The PDK used here is ASAP7 with modified .lib files: the timing, capacitance and power values were changed, while the .lef, .gds and wire RC files are unchanged. All results below are for the modified .lib, and differ from what the original PDK gives.

$ cat src/rtl/mips_pc_pkg.sv
// Shared encodings and helpers for the fetch-path next-PC logic.
// Select codes, instruction geometry and the branch-offset helper.
package mips_pc_pkg;

  localparam logic [1:0] PC_SEQ = 2'b00;
  localparam logic [1:0] PC_BR  = 2'b01;
  localparam logic [1:0] PC_J   = 2'b10;
  localparam logic [1:0] PC_JR  = 2'b11;

  localparam int INSTR_BYTES = 4;
  localparam int JREGION_LSB = 28;
  localparam int BR_OFF_W    = 18;

  // Word offset to byte offset; the caller sign-extends from bit 17 to the PC width.
  function automatic logic [BR_OFF_W-1:0] sext_shift2(input logic [15:0] imm);
    return {imm, 2'b00};
  endfunction

endpackage

$ cat src/rtl/ras_stack.sv
// Circular return-address stack: push, pop and in-place replace of the top entry.
// When full, a push silently overwrites the oldest entry.
module ras_stack
  import mips_pc_pkg::*;
#(
  parameter int ADDR_W    = 32,
  parameter int RAS_DEPTH = 4
) (
  input  logic              clk,
  input  logic              rst_n,
  input  logic              push,
  input  logic              pop,
  input  logic [ADDR_W-1:0] push_data,
  output logic [ADDR_W-1:0] top,
  output logic              empty
);

  localparam int PTR_W = $clog2(RAS_DEPTH);
  localparam int CNT_W = PTR_W + 1;
  localparam logic [CNT_W-1:0] CNT_FULL = CNT_W'(RAS_DEPTH);

  logic [ADDR_W-1:0] entries_r [RAS_DEPTH];
  logic [PTR_W-1:0]  wr_ptr_r;
  logic [PTR_W-1:0]  top_ptr_s;
  logic [CNT_W-1:0]  count_r;
  logic              empty_s;

  assign top_ptr_s = wr_ptr_r - PTR_W'(1);
  assign empty_s   = (count_r == CNT_W'(0));
  assign empty     = empty_s;
  assign top       = empty_s ? {ADDR_W{1'b0}} : entries_r[top_ptr_s];

  // Stack storage, write pointer and occupancy; push+pop on a non-empty stack replaces the top.
  always_ff @(posedge clk or negedge rst_n) begin
    if (!rst_n) begin
      for (int i = 0; i < RAS_DEPTH; i++) begin
        entries_r[i] <= {ADDR_W{1'b0}};
      end
      wr_ptr_r <= {PTR_W{1'b0}};
      count_r  <= {CNT_W{1'b0}};
    end else if (push && pop && !empty_s) begin
      entries_r[top_ptr_s] <= push_data;
    end else if (push) begin
      entries_r[wr_ptr_r] <= push_data;
      wr_ptr_r            <= wr_ptr_r + PTR_W'(1);
      if (count_r != CNT_FULL) begin
        count_r <= count_r + CNT_W'(1);
      end
    end else if (pop && !empty_s) begin
      wr_ptr_r <= top_ptr_s;
      count_r  <= count_r - CNT_W'(1);
    end
  end

endmodule

$ cat src/rtl/next_pc_unit.sv
// Architectural PC register with next-PC selection for SEQ/BR/J/JR flow,
// plus a return-address stack that checks jr return predictions.
module next_pc_unit
  import mips_pc_pkg::*;
#(
  parameter int          ADDR_W    = 32,
  parameter logic [31:0] RESET_PC  = 32'h0000_0000,
  parameter int          RAS_DEPTH = 4
) (
  input  logic              clk,
  input  logic              rst_n,
  input  logic              stall,
  input  logic [1:0]        pc_sel,
  input  logic              branch_taken,
  input  logic [15:0]       imm16,
  input  logic [25:0]       jidx,
  input  logic [ADDR_W-1:0] rs_val,
  input  logic              link,
  input  logic              ret,
  output logic [ADDR_W-1:0] pc,
  output logic [ADDR_W-1:0] pc_plus4,
  output logic [ADDR_W-1:0] link_addr,
  output logic [ADDR_W-1:0] ras_top,
  output logic              ras_empty,
  output logic              ras_mismatch,
  output logic              addr_err
);

  localparam logic [ADDR_W-1:0] RESET_PC_W = ADDR_W'(RESET_PC);

  logic [ADDR_W-1:0]   pc_r;
  logic [ADDR_W-1:0]   pc_plus4_s;
  logic [BR_OFF_W-1:0] br_off_s;
  logic [ADDR_W-1:0]   br_target_s;
  logic [ADDR_W-1:0]   j_target_s;
  logic [ADDR_W-1:0]   next_pc_s;
  logic                jr_misaligned_s;
  logic                jr_ok_s;
  logic                push_s;
  logic                pop_s;
  logic                mismatch_nxt_s;
  logic                addr_err_nxt_s;
  logic                ras_mismatch_r;
  logic                addr_err_r;
  logic [ADDR_W-1:0]   ras_top_s;
  logic                ras_empty_s;

  assign pc_plus4_s  = pc_r + ADDR_W'(INSTR_BYTES);
  assign br_off_s    = sext_shift2(imm16);
  assign br_target_s = pc_plus4_s + {{(ADDR_W-BR_OFF_W){br_off_s[BR_OFF_W-1]}}, br_off_s};

  // Jumps stay inside the 256 MB region of the delay-slot address.
  generate
    if (ADDR_W > JREGION_LSB) begin : g_jregion
      assign j_target_s = {pc_plus4_s[ADDR_W-1:JREGION_LSB], jidx, 2'b00};
    end else begin : g_jflat
      assign j_target_s = {jidx, 2'b00};
    end
  endgenerate

  assign jr_misaligned_s = (pc_sel == PC_JR) && (rs_val[1:0] != 2'b00);
  assign jr_ok_s         = (pc_sel == PC_JR) && !jr_misaligned_s;

  // Next-PC mux; a misaligned JR target holds the current PC.
  always_comb begin
    next_pc_s = pc_plus4_s;
    case (pc_sel)
      PC_SEQ: next_pc_s = pc_plus4_s;
      PC_BR: begin
        if (branch_taken) begin
          next_pc_s = br_target_s;
        end else begin
          next_pc_s = pc_plus4_s;
        end
      end
      PC_J: next_pc_s = j_target_s;
      PC_JR: begin
        if (jr_misaligned_s) begin
          next_pc_s = pc_r;
        end else begin
          next_pc_s = rs_val;
        end
      end
      default: next_pc_s = pc_plus4_s;
    endcase
  end

  // RAS control and flag next-state; the compare always uses the pre-update top.
  always_comb begin
    push_s         = !stall && link && ((pc_sel == PC_J) || jr_ok_s);
    pop_s          = !stall && ret && jr_ok_s;
    mismatch_nxt_s = pop_s && (ras_empty_s || (rs_val != ras_top_s));
    addr_err_nxt_s = !stall && jr_misaligned_s;
  end

  ras_stack #(
    .ADDR_W   (ADDR_W),
    .RAS_DEPTH(RAS_DEPTH)
  ) u_ras (
    .clk      (clk),
    .rst_n    (rst_n),
    .push     (push_s),
    .pop      (pop_s),
    .push_data(pc_plus4_s),
    .top      (ras_top_s),
    .empty    (ras_empty_s)
  );

  // PC register and one-cycle status pulses.
  always_ff @(posedge clk or negedge rst_n) begin
    if (!rst_n) begin
      pc_r           <= RESET_PC_W;
      ras_mismatch_r <= 1'b0;
      addr_err_r     <= 1'b0;
    end else begin
      ras_mismatch_r <= mismatch_nxt_s;
      addr_err_r     <= addr_err_nxt_s;
      if (!stall) begin
        pc_r <= next_pc_s;
      end
    end
  end

  assign pc           = pc_r;
  assign pc_plus4     = pc_plus4_s;
  assign link_addr    = pc_plus4_s;
  assign ras_top      = ras_top_s;
  assign ras_empty    = ras_empty_s;
  assign ras_mismatch = ras_mismatch_r;
  assign addr_err     = addr_err_r;

endmodule
$ cat config.mk
export PLATFORM = asap7
export DESIGN_NAME = next_pc_unit
export DESIGN_NICKNAME = d
export VERILOG_FILES = /design/src/rtl/mips_pc_pkg.sv /design/src/rtl/ras_stack.sv /design/src/rtl/next_pc_unit.sv
export SDC_FILE = /design/constraint.sdc
export NUM_CORES = 1
export LEC_CHECK = 0
export ABC_AREA = 1
export BC_NLDM_LIB_FILES = /design/modified/asap7sc7p5t_AO_RVT_FF_nldm_211120.lib /design/modified/asap7sc7p5t_INVBUF_RVT_FF_nldm_220122.lib /design/modified/asap7sc7p5t_OA_RVT_FF_nldm_211120.lib /design/modified/asap7sc7p5t_SIMPLE_RVT_FF_nldm_211120.lib /design/modified/asap7sc7p5t_SEQ_RVT_FF_nldm_220123.lib
export BUFFER_PORTS_ARGS = -buffer_cell BUFx2_ASAP7_75t_R
export CAP_MARGIN = 20
export CORE_UTILIZATION = 55
export CORNER = BC
export DETAILED_ROUTE_END_ITERATION = 7
export GPL_TIMING_DRIVEN = 0
export PLACE_DENSITY_LB_ADDON = 0.08
export SYNTH_ARGS = -nofsm -noshare
export SYNTH_HDL_FRONTEND = slang
export SYNTH_HIERARCHICAL = 1
export SYNTH_MINIMUM_KEEP_SIZE = 0
export SYNTH_SLANG_ARGS = --single-unit
export TNS_END_PERCENT = 10
$ cat constraint.sdc
# times in ps, capacitances in fF
create_clock -name clk -period 481 [get_ports clk]
set_input_delay 48.1 -clock clk [delete_from_list [all_inputs] [get_ports clk]]
set_output_delay 48.1 -clock clk [all_outputs]
set_load 3 [all_outputs]
$ cat asap7_excerpts/config.mk
# Some lines of asap7/config.mk
# A value set with ?= is a default, which the design's own settings replace.
export DONT_USE_CELLS          = *x1p*_ASAP7* *xp*_ASAP7*
export DONT_USE_CELLS          += SDF* ICG*
export PLACE_DENSITY ?= 0.60
export MIN_ROUTING_LAYER       ?= M2
export MIN_CLK_ROUTING_LAYER   ?= M4
export MAX_ROUTING_LAYER       ?= M7
$ cat asap7_excerpts/tech.lef
# Some lines of asap7/lef/asap7_tech_1x_201209.lef
LAYER M1
  TYPE ROUTING ;
  DIRECTION VERTICAL ;
  PITCH 0.036 ;
  WIDTH 0.018 ;
END M1
LAYER M2
  TYPE ROUTING ;
  DIRECTION HORIZONTAL ;
  WIDTH 0.018 ;
  PITCH 0.045 0.036 ;
END M2
LAYER M3
  TYPE ROUTING ;
  DIRECTION VERTICAL ;
  PITCH 0.036 ;
  WIDTH 0.018 ;
END M3
LAYER M4
  TYPE ROUTING ;
  DIRECTION HORIZONTAL ;
  PITCH 0.048 ;
  WIDTH 0.024 ;
END M4
LAYER M5
  TYPE ROUTING ;
  DIRECTION VERTICAL ;
  PITCH 0.048 ;
  WIDTH 0.024 ;
END M5
LAYER M6
  TYPE ROUTING ;
  DIRECTION HORIZONTAL ;
  PITCH 0.064 ;
  WIDTH 0.032 ;
END M6
LAYER M7
  TYPE ROUTING ;
  DIRECTION VERTICAL ;
  PITCH 0.064 ;
  WIDTH 0.032 ;
  TYPE ROUTING ;
  DIRECTION VERTICAL ;
END M7
# Some lines of asap7/lef/asap7sc7p5t_28_R_1x_220121a.lef
SITE asap7sc7p5t
  CLASS CORE ;
  SIZE 0.054 BY 0.270 ;
END asap7sc7p5t
$ cat asap7_excerpts/setRC.tcl
# Some lines of asap7/setRC.tcl
# kohm/um and fF/um, for estimates until the routed wires are extracted.
set_layer_rc -layer M2 -resistance 4.62311E-02 -capacitance 1.84542E-01
set_layer_rc -layer M3 -resistance 3.63251E-02 -capacitance 1.53955E-01
set_layer_rc -layer M4 -resistance 2.03083E-02 -capacitance 1.89434E-01
set_layer_rc -layer M5 -resistance 1.93005E-02 -capacitance 1.71593E-01
set_layer_rc -layer M6 -resistance 1.18619E-02 -capacitance 1.76146E-01
set_layer_rc -layer M7 -resistance 1.25311E-02 -capacitance 1.47030E-01
set_wire_rc -signal -resistance 3.23151E-02 -capacitance 1.73323E-01
set_wire_rc -clock -resistance 5.13971E-02 -capacitance 1.44549E-01
$ cat asap7_excerpts/modified/cells.lib
/* Modified .lib (not the original ASAP7 values) */
/* Excerpt of the modified library that the flow read. Cells: for some kinds of gate, the type with
   the most total area after synthesis of the first run. Some cells of the worst setup path after
   layout of the first run are included. Some of that path's arcs have their delay table, with only
   the index points near the path's slews and loads. Of an arc's conditions, only those that set its
   delay on the path are kept. Further tables are examples, with their first few index points only.
   Units and nominal conditions, the same in each file, are given once. Other cells, attributes and
   tables are omitted. */
/* /design/modified/asap7sc7p5t_AO_RVT_FF_nldm_211120.lib (modified) */
library (asap7sc7p5t_AO_RVT_FF_nldm_211120) {
  delay_model : table_lookup;
  capacitive_load_unit (1,ff);
  leakage_power_unit : "1pW";
  time_unit : "1ps";
  voltage_unit : "1V";
  input_threshold_pct_fall : 50;
  input_threshold_pct_rise : 50;
  nom_voltage : 0.77;
  output_threshold_pct_fall : 50;
  output_threshold_pct_rise : 50;
  slew_lower_threshold_pct_fall : 10;
  slew_lower_threshold_pct_rise : 10;
  slew_upper_threshold_pct_fall : 90;
  slew_upper_threshold_pct_rise : 90;
  lu_table_template (delay_template_7x7_x1) {
    variable_1 : input_net_transition;
    variable_2 : total_output_net_capacitance;
  }
  cell (AO21x1_ASAP7_75t_R) {
    area : 0.08748;
    leakage_power () {
      value : 161.57;
    }
    pin (Y) {
      direction : output;
      function : "(A1 * A2) + (B)";
      max_capacitance : 46.08;
      timing () {
        related_pin : "A1";
        timing_sense : positive_unate;
        timing_type : combinational;
        cell_rise (delay_template_7x7_x1) {
          index_1 ("5, 10");
          index_2 ("0.72, 1.44");
          values ( \
            "19.0735, 22.5922", \
            "20.4316, 23.956" \
          );
        }
      }
    }
    pin (A1) {
      direction : input;
      capacitance : 0.74401;
    }
    pin (A2) {
      direction : input;
      capacitance : 0.761008;
    }
    pin (B) {
      direction : input;
      capacitance : 0.761356;
    }
  }
}
/* /design/modified/asap7sc7p5t_INVBUF_RVT_FF_nldm_220122.lib (modified) */
library (asap7sc7p5t_INVBUF_RVT_FF_nldm_211120) {
  lu_table_template (delay_template_7x7_x1) {
    variable_1 : input_net_transition;
    variable_2 : total_output_net_capacitance;
  }
  power_lut_template (power_template_7x7_x1) {
    variable_1 : input_transition_time;
    variable_2 : total_output_net_capacitance;
  }
  cell (BUFx2_ASAP7_75t_R) {
    area : 0.0729;
    leakage_power () {
      value : 91.3275;
    }
    pin (Y) {
      direction : output;
      function : "A";
      max_capacitance : 92.16;
    }
    pin (A) {
      direction : input;
      capacitance : 0.68091;
    }
  }
  cell (BUFx5_ASAP7_75t_R) {
    area : 0.11664;
    pin (Y) {
      direction : output;
      function : "A";
      max_capacitance : 184.32;
      timing () {
        related_pin : "A";
        timing_sense : positive_unate;
        timing_type : combinational;
        cell_fall (delay_template_7x7_x1) {
          index_1 ("40, 80");
          index_2 ("11.52, 23.04");
          values ( \
            "44.3457, 52.5246", \
            "55.7539, 64.1585" \
          );
        }
      }
    }
    pin (A) {
      direction : input;
      capacitance : 0.818448;
    }
  }
  cell (INVx1_ASAP7_75t_R) {
    area : 0.04374;
    leakage_power () {
      value : 35.2255;
    }
    pin (Y) {
      direction : output;
      function : "!A";
      max_capacitance : 46.08;
      timing () {
        related_pin : "A";
        timing_sense : negative_unate;
        timing_type : combinational;
        cell_rise (delay_template_7x7_x1) {
          index_1 ("20, 40");
          index_2 ("1.44, 2.88, 5.76");
          values ( \
            "12.479, 17.3602, 25.5721", \
            "16.6171, 23.156, 33.0573" \
          );
        }
      }
      internal_power () {
        related_pin : "A";
        rise_power (power_template_7x7_x1) {
          index_1 ("5, 10");
          index_2 ("0.72, 1.44, 2.88");
          values ( \
            "0.0796181, 0.0819993, 0.0839531", \
            "0.0766586, 0.0780917, 0.0795421" \
          );
        }
      }
    }
    pin (A) {
      direction : input;
      capacitance : 0.820459;
    }
  }
}
/* /design/modified/asap7sc7p5t_OA_RVT_FF_nldm_211120.lib (modified) */
library (asap7sc7p5t_OA_RVT_FF_nldm_211120) {
  lu_table_template (delay_template_7x7_x1) {
    variable_1 : input_net_transition;
    variable_2 : total_output_net_capacitance;
  }
  cell (OAI21x1_ASAP7_75t_R) {
    area : 0.11664;
    leakage_power () {
      value : 89.7431;
    }
    pin (Y) {
      direction : output;
      function : "(!A1 * !A2) + (!B)";
      max_capacitance : 46.08;
      timing () {
        related_pin : "A2";
        timing_sense : negative_unate;
        timing_type : combinational;
        cell_fall (delay_template_7x7_x1) {
          index_1 ("20, 40, 80");
          index_2 ("2.88, 5.76, 11.52");
          values ( \
            "13.9007, 20.1335, 32.0654", \
            "16.8258, 23.74, 36.352", \
            "20.7553, 29.1896, 43.5514" \
          );
        }
      }
    }
    pin (A1) {
      direction : input;
      capacitance : 1.68533;
    }
    pin (A2) {
      direction : input;
      capacitance : 1.46733;
    }
    pin (B) {
      direction : input;
      capacitance : 1.87529;
    }
  }
}
/* /design/modified/asap7sc7p5t_SIMPLE_RVT_FF_nldm_211120.lib (modified) */
library (asap7sc7p5t_SIMPLE_RVT_FF_nldm_250407) {
  lu_table_template (delay_template_7x7) {
    variable_1 : input_net_transition;
    variable_2 : total_output_net_capacitance;
  }
  power_lut_template (power_template_7x7) {
    variable_1 : input_transition_time;
    variable_2 : total_output_net_capacitance;
  }
  cell (AND2x2_ASAP7_75t_R) {
    area : 0.08748;
    cell_leakage_power : 188.262;
    leakage_power () {
      value : 188.262;
    }
    pin (Y) {
      direction : output;
      function : "(A * B)";
      max_capacitance : 92.16;
      timing () {
        related_pin : "A";
        timing_sense : positive_unate;
        timing_type : combinational;
        cell_rise (delay_template_7x7) {
          index_1 ("5, 10, 20");
          index_2 ("1.44, 2.88");
          values ( \
            "14.6598, 17.17", \
            "15.6383, 18.1461", \
            "17.3846, 19.9057" \
          );
        }
      }
    }
    pin (A) {
      direction : input;
      capacitance : 0.627735;
    }
    pin (B) {
      direction : input;
      capacitance : 0.640482;
    }
  }
  cell (FAx1_ASAP7_75t_R) {
    area : 0.20412;
    cell_leakage_power : 167.244;
    leakage_power () {
      value : 167.244;
    }
    pin (CON) {
      direction : output;
      function : "(!A * !B) + (!A * !CI) + (!B * !CI)";
      max_capacitance : 46.08;
      timing () {
        related_pin : "A";
        timing_sense : negative_unate;
        timing_type : combinational;
        when : "(!B * CI)";
        cell_fall (delay_template_7x7) {
          index_1 ("20, 40");
          index_2 ("0.72, 1.44, 2.88");
          values ( \
            "16.6878, 20.363, 27.2817", \
            "19.8611, 24.0354, 31.6408" \
          );
        }
      }
    }
    pin (SN) {
      direction : output;
      function : "(A * B * !CI) + (A * !B * CI) + (!A * B * CI) + (!A * !B * !CI)";
      max_capacitance : 46.08;
    }
    pin (A) {
      direction : input;
      capacitance : 2.39064;
    }
    pin (B) {
      direction : input;
      capacitance : 2.62312;
    }
    pin (CI) {
      direction : input;
      capacitance : 1.93201;
    }
  }
  cell (NAND2x1_ASAP7_75t_R) {
    area : 0.08748;
    cell_leakage_power : 109.534;
    leakage_power () {
      value : 109.534;
    }
    pin (Y) {
      direction : output;
      function : "(!A) + (!B)";
      max_capacitance : 46.08;
      timing () {
        related_pin : "B";
        timing_sense : negative_unate;
        timing_type : combinational;
        cell_rise (delay_template_7x7) {
          index_1 ("10, 20, 40, 80");
          index_2 ("0.72, 1.44, 2.88, 5.76");
          values ( \
            "7.49172, 9.51973, 13.3346, 20.7643", \
            "9.64435, 12.3264, 16.5742, 24.0177", \
            "12.7965, 16.3104, 21.8869, 30.611", \
            "17.5196, 22.1464, 29.4568, 41.0051" \
          );
        }
      }
      internal_power () {
        related_pin : "B";
        rise_power (power_template_7x7) {
          index_1 ("5, 10");
          index_2 ("0.72, 1.44, 2.88");
          values ( \
            "0.137266, 0.150076, 0.161797", \
            "0.125194, 0.136309, 0.149236" \
          );
        }
      }
    }
    pin (A) {
      direction : input;
      capacitance : 1.02503;
    }
    pin (B) {
      direction : input;
      capacitance : 1.02652;
    }
  }
  cell (NOR2x1_ASAP7_75t_R) {
    area : 0.08748;
    cell_leakage_power : 91.2871;
    leakage_power () {
      value : 91.2871;
    }
    pin (Y) {
      direction : output;
      function : "(!A * !B)";
      max_capacitance : 46.08;
      timing () {
        related_pin : "B";
        timing_sense : negative_unate;
        timing_type : combinational;
        cell_rise (delay_template_7x7) {
          index_1 ("10, 20, 40");
          index_2 ("2.88, 5.76");
          values ( \
            "12.8483, 20.081", \
            "15.8773, 23.1459", \
            "20.309, 29.1874" \
          );
        }
      }
    }
    pin (A) {
      direction : input;
      capacitance : 1.47074;
    }
    pin (B) {
      direction : input;
      capacitance : 1.49066;
    }
  }
  cell (OR2x2_ASAP7_75t_R) {
    area : 0.08748;
    cell_leakage_power : 183.694;
    leakage_power () {
      value : 183.694;
    }
    pin (Y) {
      direction : output;
      function : "(A) + (B)";
      max_capacitance : 92.16;
      timing () {
        related_pin : "A";
        timing_sense : positive_unate;
        timing_type : combinational;
        cell_rise (delay_template_7x7) {
          index_1 ("5, 10");
          index_2 ("1.44, 2.88");
          values ( \
            "14.855, 17.3046", \
            "16.4782, 18.9213" \
          );
        }
      }
    }
    pin (A) {
      direction : input;
      capacitance : 0.82099;
    }
    pin (B) {
      direction : input;
      capacitance : 0.81802;
    }
  }
  cell (TIEHIx1_ASAP7_75t_R) {
    area : 0.04374;
    cell_leakage_power : 1.34916;
    leakage_power () {
      value : 1.34916;
    }
    pin (H) {
      direction : output;
      function : "1";
    }
  }
  cell (XOR2x2_ASAP7_75t_R) {
    area : 0.16038;
    cell_leakage_power : 209.768;
    leakage_power () {
      value : 209.768;
    }
    pin (Y) {
      direction : output;
      function : "(A * !B) + (!A * B)";
      max_capacitance : 92.16;
      timing () {
        related_pin : "A";
        timing_sense : non_unate;
        timing_type : combinational;
        cell_rise (delay_template_7x7) {
          index_1 ("20, 40, 80");
          index_2 ("2.88, 5.76");
          values ( \
            "39.848, 45.753", \
            "44.8813, 50.7712", \
            "52.3137, 58.2043" \
          );
        }
      }
    }
    pin (A) {
      direction : input;
      capacitance : 1.18503;
    }
    pin (B) {
      direction : input;
      capacitance : 1.28727;
    }
  }
}
/* /design/modified/asap7sc7p5t_SEQ_RVT_FF_nldm_220123.lib (modified) */
library (asap7sc7p5t_SEQ_RVT_FF_nldm_220123) {
  lu_table_template (delay_template_7x7) {
    variable_1 : input_net_transition;
    variable_2 : total_output_net_capacitance;
  }
  power_lut_template (passive_power_template_7x1) {
    variable_1 : input_transition_time;
  }
  cell (DFFASRHQNx1_ASAP7_75t_R) {
    area : 0.37908;
    leakage_power () {
      value : 322.234;
    }
    pin (QN) {
      direction : output;
      function : "IQN";
      max_capacitance : 46.08;
      timing () {
        related_pin : "CLK";
        timing_sense : non_unate;
        timing_type : rising_edge;
        cell_fall (delay_template_7x7) {
          index_1 ("5, 10, 20");
          index_2 ("2.88, 5.76");
          values ( \
            "76.6808, 92.4794", \
            "79.203, 94.9968", \
            "83.8025, 99.5972" \
          );
        }
      }
    }
    pin (CLK) {
      direction : input;
      capacitance : 0.488057;
      internal_power () {
        when : "(!D * !RESETN * !SETN * !QN)";
        rise_power (passive_power_template_7x1) {
          index_1 ("5, 10");
          values ( \
            "0.217425, 0.214279" \
          );
        }
      }
    }
    pin (D) {
      direction : input;
      capacitance : 0.604726;
    }
    pin (RESETN) {
      direction : input;
      capacitance : 0.778822;
    }
    pin (SETN) {
      direction : input;
      capacitance : 1.12953;
    }
    ff (IQN,IQNN) {
      clear : "!SETN";
      clocked_on : "CLK";
      next_state : "!D";
      preset : "!RESETN";
    }
  }
}
(results with the modified .lib)
Word-level counts from Yosys, hierarchy flattened

Index checks and enable logic that the tools add are counted.

Flip-flop bits (word level): 167
Logic and storage cells: 76

Add/subtract/negate cells: 6
Order comparisons: 4
Equal/unequal tests: 7
Multiplexer cells: 20
Bitwise logic cells: 4
Reductions and logical operators: 26

Operator list:

| operator              | count |
|---|---|
| $bwmux 128            | 2 |
| $mux 128              | 2 |
| $mux 32               | 7 |
| $demux 32 s2          | 2 |
| $pmux 32 s4           | 1 |
| $bmux 32 s2           | 1 |
| $add 32x3->32 const B | 1 |
| $add 32x32->32        | 1 |
| $ne 32x32->1          | 1 |
| $logic_and 1x1->1     | 13 |
| $mux 3                | 3 |
| $ge 3x3->1 const B    | 2 |
| $lt 3x1->1 const B    | 2 |
| $not 2->3             | 2 |
| $reduce_bool 2->1     | 3 |
| $eq 2x2->1 const B    | 2 |
| $mux 2                | 2 |
| $ne 2x2->1 const B    | 2 |
| $reduce_and 2->1      | 2 |
| $add 3x1->3 const B   | 1 |
| $logic_not 1->1       | 3 |
| $logic_not 3->1       | 1 |
| $ne 3x3->1 const B    | 1 |
| $reduce_and 3->1      | 1 |
| other kinds (7)       | 9 |

Logic depth before layout (Yosys ltp)

Gate-level depths: netlist of the first run.

Word-level depth: 10
Mapped depth: 24

Cells and area by module

Netlist of the first run, hierarchy kept.

Modules (own cells, without submodules):

| module       | instances | cells each | area each (µm²) |
|---|---|---|---|
| ras_stack    | 1         | 906        | 128.639 |
| next_pc_unit | 1         | 1,084      | 111.158 |

Worst setup path after synthesis of the first run

No wires, ideal clock.

Kind: register to register
From: register pc_r[2], in the netlist pc[2]
To: register pc_r[21], in the netlist pc[21]
Library setup time: 24.1 ps
Arrival: 496.5 ps
Setup slack: -39.6 ps
Stages on the path, launching flop included: 20
Period minus slack after synthesis: 520.6 ps
Path through: DFFASRHQNx1 -> XOR2x2 -> FAx1 -> INVx1 -> FAx1 -> INVx1 -> NAND3x1 -> NAND2x1 -> NAND3x1 -> NAND2x1 -> NAND2x1 -> NAND2x1 -> INVx1 -> NOR2x1 -> NOR2x1 -> XOR2x1 -> OAI21x1 -> INVx1 -> OAI21x1 -> INVx2

Word-level cells in the longest chain between the ends: 4

RTL lines:

| element                  | line                | source |
|---|---|---|
| start: declaration       | next_pc_unit.sv:31  | `logic [ADDR_W-1:0] pc_r;` |
| start signal: assignment | next_pc_unit.sv:119 | `pc_r <= next_pc_s;` |
| $add 32x3->32            | next_pc_unit.sv:48  | `assign pc_plus4_s = pc_r + ADDR_W'(INSTR_BYTES);` |
| via link_addr[3]         | next_pc_unit.sv:22  | `output logic [ADDR_W-1:0] link_addr,` |
| $add 32x32->32           | next_pc_unit.sv:50  | `assign br_target_s = pc_plus4_s + {{(ADDR_W-BR_OFF_W){br_off_s[BR_OFF_W-1]}}, br_off_s};` |
| $mux 32                  | next_pc_unit.sv:70  | `if (branch_taken) begin` |
| $pmux 32 s4              | next_pc_unit.sv:67  | `case (pc_sel)` |

The timed path passes the listed nets, and every way through them passes these cells.
A chain may end at the register's enable or synchronous reset.

Worst setup path in the final report of the first run

From: register pc_r[2], in the netlist pc[2]
To: register pc_r[29], in the netlist pc[29]

Word-level cells in the longest chain between the ends: 4

RTL lines:

| element         | line |
|---|---|
| $add 32x3->32 * | next_pc_unit.sv:48 |
| $add 32x32->32  | next_pc_unit.sv:50 |
| $mux 32         | next_pc_unit.sv:70 |
| $pmux 32 s4 *   | next_pc_unit.sv:67 |

Mark *: on every way between the ends. The rest lies on a longest branch, timed or not.

Use of the excerpt's cells after synthesis of the first run

Instances and area:

| cell             | count | total area (µm²) |
|---|---|---|
| DFFASRHQNx1      | 167   | 63.306 |
| NAND2x1          | 541   | 47.327 |
| INVx1            | 375   | 16.402 |
| OAI21x1          | 103   | 12.014 |
| NOR2x1           | 80    | 6.998 |
| BUFx2            | 84    | 6.124 |
| AO21x1           | 58    | 5.074 |
| XOR2x2           | 29    | 4.651 |
| AND2x2           | 24    | 2.100 |
| OR2x2            | 10    | 0.875 |
| FAx1             | 2     | 0.408 |
| BUFx5            | 2     | 0.233 |
| TIEHIx1          | 2     | 0.087 |
| other types (30) | 513   | 74.198 |
| total            | 1,990 | 239.797 |

Cell delays on the worst setup path of the routed design of the first run

Loads are pin plus wire capacitance. Wire resistance can move a delay away from a plain table lookup.

Kind: register to register
Clock arrival at the launching flip-flop: 97.9 ps

Arc by arc:

| cell        | timing arc | edges      | input wire delay (ps) | input transition (ps) | fanout | output load (fF) | arc delay (ps) | arrival at the output (ps) |
|---|---|---|---|---|---|---|---|---|
| DFFASRHQNx1 | CLK->QN    | rise->fall | 0.0                   | 18.1                  | 2      | 4.23             | 90.0           | 187.8 |
| BUFx5       | A->Y       | fall->fall | 0.5                   | 57.4                  | 11     | 14.34            | 50.2           | 238.6 |
| XOR2x2      | A->Y       | fall->rise | 0.7                   | 30.1                  | 2      | 3.76             | 44.0           | 283.4 |
| FAx1        | A->CON     | rise->fall | 0.4                   | 21.6                  | 1      | 0.86             | 17.6           | 301.4 |
| INVx1       | A->Y       | fall->rise | 0.0                   | 23.7                  | 3      | 5.19             | 25.1           | 326.6 |
| FAx1        | A->CON     | rise->fall | 0.4                   | 38.8                  | 1      | 0.85             | 20.4           | 347.4 |
| INVx1       | A->Y       | fall->rise | 0.0                   | 31.7                  | 2      | 2.31             | 18.4           | 365.8 |
| NAND3x1     | A->Y       | rise->fall | 0.2                   | 23.4                  | 2      | 2.43             | 12.5           | 378.5 |
| NAND2x1     | A->Y       | fall->rise | 0.3                   | 19.3                  | 2      | 2.52             | 16.7           | 395.5 |
| NAND3x1     | A->Y       | rise->fall | 0.3                   | 21.0                  | 2      | 2.29             | 11.8           | 407.6 |
| NAND2x1     | B->Y       | fall->rise | 0.3                   | 17.2                  | 2      | 2.29             | 13.9           | 421.8 |
| NAND2x1     | B->Y       | rise->fall | 0.1                   | 18.9                  | 1      | 1.31             | 8.9            | 430.8 |
| NAND2x1     | B->Y       | fall->rise | 0.1                   | 11.4                  | 3      | 3.99             | 16.3           | 447.2 |
| INVx1       | A->Y       | rise->fall | 1.0                   | 28.6                  | 1      | 1.56             | 12.7           | 460.9 |
| NOR2x1      | B->Y       | fall->rise | 0.1                   | 15.8                  | 2      | 3.41             | 15.8           | 476.8 |
| OAI21x1     | A2->Y      | rise->fall | 0.4                   | 23.9                  | 2      | 3.55             | 15.6           | 492.8 |
| NAND2x1     | B->Y       | fall->rise | 1.0                   | 23.7                  | 1      | 1.18             | 12.0           | 505.8 |
| NAND2x1     | B->Y       | rise->fall | 0.1                   | 13.3                  | 1      | 1.43             | 8.3            | 514.1 |
| NAND3x1     | A->Y       | fall->rise | 0.1                   | 12.0                  | 1      | 1.26             | 10.4           | 524.6 |
| NAND2x1     | B->Y       | rise->fall | 0.2                   | 21.3                  | 1      | 1.07             | 8.5            | 533.3 |
| NAND2x1     | B->Y       | fall->rise | 0.0                   | 10.7                  | 1      | 2.07             | 11.2           | 544.6 |
| NAND2x1     | B->Y       | rise->fall | 0.4                   | 17.3                  | 1      | 1.73             | 9.7            | 554.7 |
| INVx2       | A->Y       | fall->rise | 0.2                   | 12.8                  | 1      | 0.66             | 5.9            | 560.8 |

Arrival: 560.9 ps
Data required time: 560.0 ps
Setup slack: -0.8 ps

(results with the modified .lib)
==> impl_metrics.json, run 1 <==
{
  "status": "complete, but fails checks",
  "violations": "negative setup slack",
  "ys_warn_count": 33,
  "wl_um": 6260,
  "grt_use_m3_pct": 31.06,
  "antenna_cells": 0,
  "antenna_left": 0,
  "worst_ep_required_time_ps": 560,
  "clkTransAtPathRegs_ps": 18,
  "grt_pass1_vias": 16770,
  "top_level_ports": 213,
  "end_kind": "flop",
  "cts_tree": "built",
  "final_common_cell": "NAND2x1",
  "finalNonFillerCells": 2618,
  "vias": 18270,
  "drtIter0Drc": 239,
  "intPower_mw": 1.154,
  "period_share_pct": 100.2,
  "routed_via_density": 6.977,
  "rsz0062_at_grt": "true",
  "rows": 77,
  "p_leak_nw": 222.4,
  "switching_share_pct": 63.61,
  "tightest_slew_ps": 255.6,
  "period_needed_ps": 481.8,
  "dpl.cell_count": 2521,
  "drv_slew": 0,
  "ys_seq_elements": 167,
  "use_m4_pct": 3.132,
  "clkLatencyLatePin_ps": 101,
  "p_comb_share_pct": 65.0,
  "final_nets": 2536,
  "track_usage_pct": 14.41,
  "die_y_um": 22.88,
  "cp-start-kind": "flop",
  "ctsLongestPathBuffers": 2,
  "io_buffers": 210,
  "clkPwrFrac_pct": 11.8,
  "crit_type": "reg2reg",
  "start_util_pct": 55.34,
  "synth-seq-area-share_pct": 26.40,
  "place_congestion": 0.6216,
  "dr.pass1.iters": 4,
  "top_usage_layer": "M2",
  "fin_tns_setup_ps": -1.355,
  "dpl.hpwl_um": 4924,
  "post_drt_wl_per_cell_um": 2.391,
  "grt_pass1_wl_um": 9337,
  "hold_class": "in2reg",
  "syn-instance-count": 1990,
  "critPathArrivalTime_ps": 561,
  "fin_ws_ps": -0.8263,
  "powerDensity_mw_per_mm2": 11370,
  "drc": 0,
  "die_w_um": 22.88,
  "clockRootBuffer": "BUFx4",
  "htree_levels": 4,
  "die-area_um2": 523.5,
  "grtUsagem2_pct": 31.73,
  "syn-mean-instance-area_um2": 0.1205,
  "hold_violations": 0,
  "overflow": 0,
  "critPathMaxFanout": 11,
  "area_growth_pct": 16.30,
  "synth_cell_type_count": 43,
  "cts_buffers": 17,
  "max_freq_mhz": 2075,
  "vdd_drop_max_mv": 5.361,
  "clock-sinks": 167,
  "core-area_um2": 433.3,
  "place_ws_ps": -60.58,
  "synthesis.area_um2": 239.8,
  "slew_headroom_pct": 20.11,
  "layout_common_cells": "536 x NAND2x1, 363 x INVx1, 333 x BUFx2, 196 x NAND3x1",
  "grt_max_degree": 68,
  "drv_cap": 0,
  "pwr-share-seq_pct": 23.2,
  "drive_gt1_share_pct": 26.42,
  "setup_viol": 2,
  "skew_ps": 8.008,
  "p_switching_mw": 2.017
}
## path summary, 6_finish.rpt
path	startpoint	slack (ps)	depth (start not counted)	endpoint
worst max-delay path	pc[2]	-0.8	22	pc[29]
worst min-delay path	jidx[3]	7	5	pc[5]
worst max register to register	pc[2]	-0.8	22	pc[29]
worst min register to register	u_ras/entries_r[76]	76	3	u_ras/entries_r[76]
max in group asynchronous	rst_n	363	5	u_ras/entries_r[6]
min in group asynchronous	rst_n	16	5	u_ras/entries_r[90]
## per-layer routing
| layer | part of all wire, % | wire length (um) |
|---|---|---|
| M7 | 0 | 0 |
| M6 | 0 | 0 |
| M5 | 4.0 | 252 |
| M4 | 8.8 | 550 |
| M3 | 52 | 3254 |
| M2 | 35 | 2202 |
## metrics by stage
step / hold WS (ps) / total power, mW / instance area, um2 / util [%]
3_5_place_dp: 54.04 / 2.769 / 267.7 / 61.79
3_3_place_gp: 57.11 / 2.752 / 266.8 / 61.57
6_report: 6.644 / 3.170 / 278.9 / 64.35
2_1_floorplan: 20.38 / 2.389 / 247.0 / -
4_1_cts: 0.5820 / 3.166 / 278.3 / 64.22
5_1_grt: 0.01445 / 3.291 / 278.9 / 64.35
## layout make-up
class | count | area (um2)
Timing Repair Buffer | 278 | 21.46
Clock inverter | 10 | 0.7873
Sequential cell | 167 | 63.31
Inverter | 413 | 18.95
Fill cell | 2495 | 154.5
Tie cell | 167 | 7.305
Tap cell | 154 | 4.491
Multi-Input combinational cell | 1287 | 147.3
Clock buffer | 21 | 4.155
Buffer | 121 | 11.14
## power by group through the flow
stage	combinational [mW]	clock (mW)	sequential, mW
after floorplan	1.65	0	0.737
after global placement	1.99	0	0.759
after detailed placement	2.01	0	0.759
after CTS	2.05	0.375	0.736
after global routing	2.15	0.393	0.749
final	2.06	0.373	0.736
## worst max-delay path: stages (launching register included)
cell and delay (ps):
DFFASRHQNx1 90, BUFx5 50, XOR2x2 44, FAx1 18, INVx1 25, FAx1 20, INVx1 18, NAND3x1 13
NAND2x1 17, NAND3x1 12, NAND2x1 14, NAND2x1 9, NAND2x1 16, INVx1 13, NOR2x1 16, OAI21x1 16
NAND2x1 12, NAND2x1 8, NAND3x1 10, NAND2x1 8, NAND2x1 11, NAND2x1 10, INVx2 6
## Yosys cell counts (all sizes together)
library cell | n | area, um2
NAND2 | 600 | 55.93
INV | 413 | 18.68
NAND3 | 209 | 34.96
DFFASRHQN | 167 | 63.31
BUF | 121 | 11.12
OAI21 | 103 | 12.01
NOR2 | 90 | 8.456
OAI22 | 70 | 10.21
AO21 | 58 | 5.074
XOR2 | 32 | 5.176
AND2 | 25 | 2.245
AO22 | 14 | 1.837
AO221 | 13 | 1.895
XNOR2 | 11 | 1.764
OR2 | 10 | 0.8748
AND3 | 9 | 0.7873
OR4 | 8 | 0.8165
OA21 | 7 | 0.7144
AO32 | 6 | 0.6998
OR5 | 5 | 0.5832
AOI221 | 4 | 0.8165
AOI21 | 3 | 0.3499
NOR3 | 3 | 0.4811
AND4 | 2 | 0.2041
FA | 2 | 0.4082
OR3 | 2 | 0.1750
TIEHI | 2 | 0.08748
MAJ | 1 | 0.1312
## cell families (layout without fill, tap and decap cells)
logic type      count (synthesis)  after routing  synth area share (%)
compound gates                278            278                 14.01
xor+xnor                       43             43                 2.894
fa+ha+maj                       3              3                0.2250
buf+inv                       534            843                 12.43
flops                         167            167                 26.40
other cells                     2            167               0.03648
simple gates                  963            963                 44.00
## sequential cells by signal, summed over array words and instances (netlist names)
register,flops
u_ras/entries_r,128
pc,32
u_ras/count_r,3
u_ras/wr_ptr_r,2
addr_err,1
ras_mismatch,1
## repair_timing
action,CTS,global route
endpoints found under the setup margin,79,26
hold buffers,39,2
resized for setup,14,16
endpoints found under the hold margin,71,3
setup buffers,25,0
pin swaps,9,5
Power figures use the tool's default switching activity.
==> inputs of run 2 (changes only) <==
- SKIP_CTS_REPAIR_TIMING: not set -> 1
- SKIP_LAST_GASP: not set -> 1
(results with the modified .lib)
==> impl_metrics.json, run 2 (synthesized netlist as in run 1, its figures left out) <==
{
  "status": "complete, but fails checks",
  "violations": "negative setup slack",
  "dpl.hpwl_um": 4924,
  "top_level_ports": 213,
  "place_congestion": 0.6216,
  "clock-sinks": 167,
  "fin_tns_setup_ps": -0.2512,
  "whs_ps": 7.231,
  "clkPwrFrac_pct": 11.7,
  "place_ws_ps": -60.58,
  "core-area_um2": 433.3,
  "cp-start-kind": "flop",
  "p_total_mw": 3.189,
  "largest_register": "u_ras/entries_r",
  "vdd_drop_max_mv": 5.346,
  "grt_pass1_vias": 16380,
  "max_stage_delay_ps": 99,
  "slew_headroom_pct": 48.12,
  "timing.rr.start": "pc[2]",
  "largest_reg_flops": 128,
  "dr_wl_m4_um": 559,
  "ctsLongestPathBuffers": 2,
  "period_share_pct": 100.1,
  "antenna_cells": 0,
  "r2r_cells": 23,
  "track_usage_pct": 14.17,
  "vias": 18480,
  "worst_ep_required_time_ps": 433,
  "grt_pass1_wl_um": 9182,
  "clkTransAtPathRegs_ps": 18,
  "layout_common_cells": "535 x NAND2x1, 367 x INVx1, 332 x BUFx2, 196 x NAND3x1",
  "top_signal_layer_used": "M5",
  "end_kind": "output port",
  "critPathArrivalTime_ps": 433,
  "final_common_cell": "NAND2x1",
  "final_nets": 2579,
  "p_comb_share_pct": 65.1,
  "die-area_um2": 523.5,
  "io_buffers": 210,
  "clockRootBuffer": "BUFx4",
  "switching_share_pct": 63.38,
  "min-delay-start": "jidx[3]",
  "grt_max_degree": 68,
  "rows": 77,
  "path_cells": "NOR2x1 -> NAND2x2 -> NOR2x2 -> NAND2x1 -> NAND2x1 -> NAND2x1 -> INVx1 -> BUFx2 -> BUFx2",
  "rsz0062_at_grt": "true",
  "seq_area_um2": 63.31,
  "dpl.cell_count": 2521,
  "htree_levels": 4,
  "tightest_slew_ps": 166.0,
  "drv_slew": 0,
  "cts_buffers": 17,
  "skew_ps": 7.727,
  "hold_violations": 0,
  "startpoint": "pc[4]",
  "multi_input_area_um2": 147.3,
  "cpMostUsedCell": "NAND2x1",
  "clkLatencyLatePin_ps": 101,
  "cts_tree": "built",
  "powerDensity_mw_per_mm2": 11280,
  "routed_via_density": 6.944,
  "crit_type": "reg2out",
  "die_y_um": 22.88,
  "crit_buf_inv": 3,
  "hold_class": "in2reg",
  "intPower_mw": 1.167,
  "start_util_pct": 55.34,
  "reg2reg_to": "pc[29]",
  "antenna_left": 0,
  "area_growth_pct": 17.90,
  "critPathMaxFanout": 6,
  "p_switching_mw": 2.021,
  "fillers": 2502,
  "crit_family": "simple AND/OR/NAND/NOR gates",
  "finalNonFillerCells": 2661,
  "fin_ws_ps": -0.2512,
  "pwr-share-seq_pct": 23.2,
  "die_w_um": 22.88,
  "overflow": 0,
  "period_needed_ps": 481.3,
  "holdPathEnd": "pc[5]",
  "critPathSlowestCell": "DFFASRHQNx1",
  "drc": 0,
  "min_path_cells": 5,
  "max_freq_mhz": 2078,
  "drive_gt1_share_pct": 27.56,
  "p_leak_nw": 226.2,
  "post_drt_wl_per_cell_um": 2.360,
  "wl_um": 6281,
  "drv_cap": 0,
  "setup_viol": 1,
  "dr.pass1.iters": 5,
  "drtIter0Drc": 223,
  "reg2reg_slack_ps": 2,
  "wl_m3_um": 3284,
  "m2_length_um": 2185
}
-- run 2: area by class of cell --
cell class	instances	share of cell area (%)
clock buffers	21	1.470
tie cells	167	2.584
flip-flops and latches	167	22.39
clock inverters	10	0.2785
plain buffers	119	3.883
repair buffers	323	9.014
inverters	413	6.678
multi-input cells	1287	52.11
well taps	154	1.588
-- run 2: per-stage QoR --
stage	util (%)	area, um2
after floorplan	-	247.0
after global placement	61.57	266.8
after detailed placement	61.79	267.7
after CTS	62.93	272.7
after global routing	65.24	282.7
final	65.24	282.7
-- run 2: layer usage --
metal  GRT usage, %  vias to the layer above
M7                0                        -
M6                0                        0
M5            4.010                        0
M4            3.132                      228
M3            30.41                     1123
M2            31.33                    10190
M1                -                     6934
-- run 2: worst max path at each step --
stage,endpoint,slack (ps),cells past startpoint
detailed placement,pc[29],-61,21
global placement,pc[29],-58,21
floorplan,pc[29],-20,21
finish,pc_plus4[11],-0.3,9
global route,pc_plus4[20],-14,10
CTS,pc_plus4[29],-135,10
-- run 2: power groups by stage --
stage | Combinational, mW | Sequential [mW] | Clock [mW]
floorplan | 1.65 | 0.737 | 0
global placement | 1.99 | 0.759 | 0
detailed placement | 2.01 | 0.759 | 0
CTS | 2.02 | 0.750 | 0.375
global route | 2.17 | 0.753 | 0.393
finish | 2.08 | 0.740 | 0.372
-- run 2: tightest hold or removal path: stages --
cell    delay [ps]
BUFx2           14
AO22x1          24
INVx1            8
AO32x1          26
INVx1            7
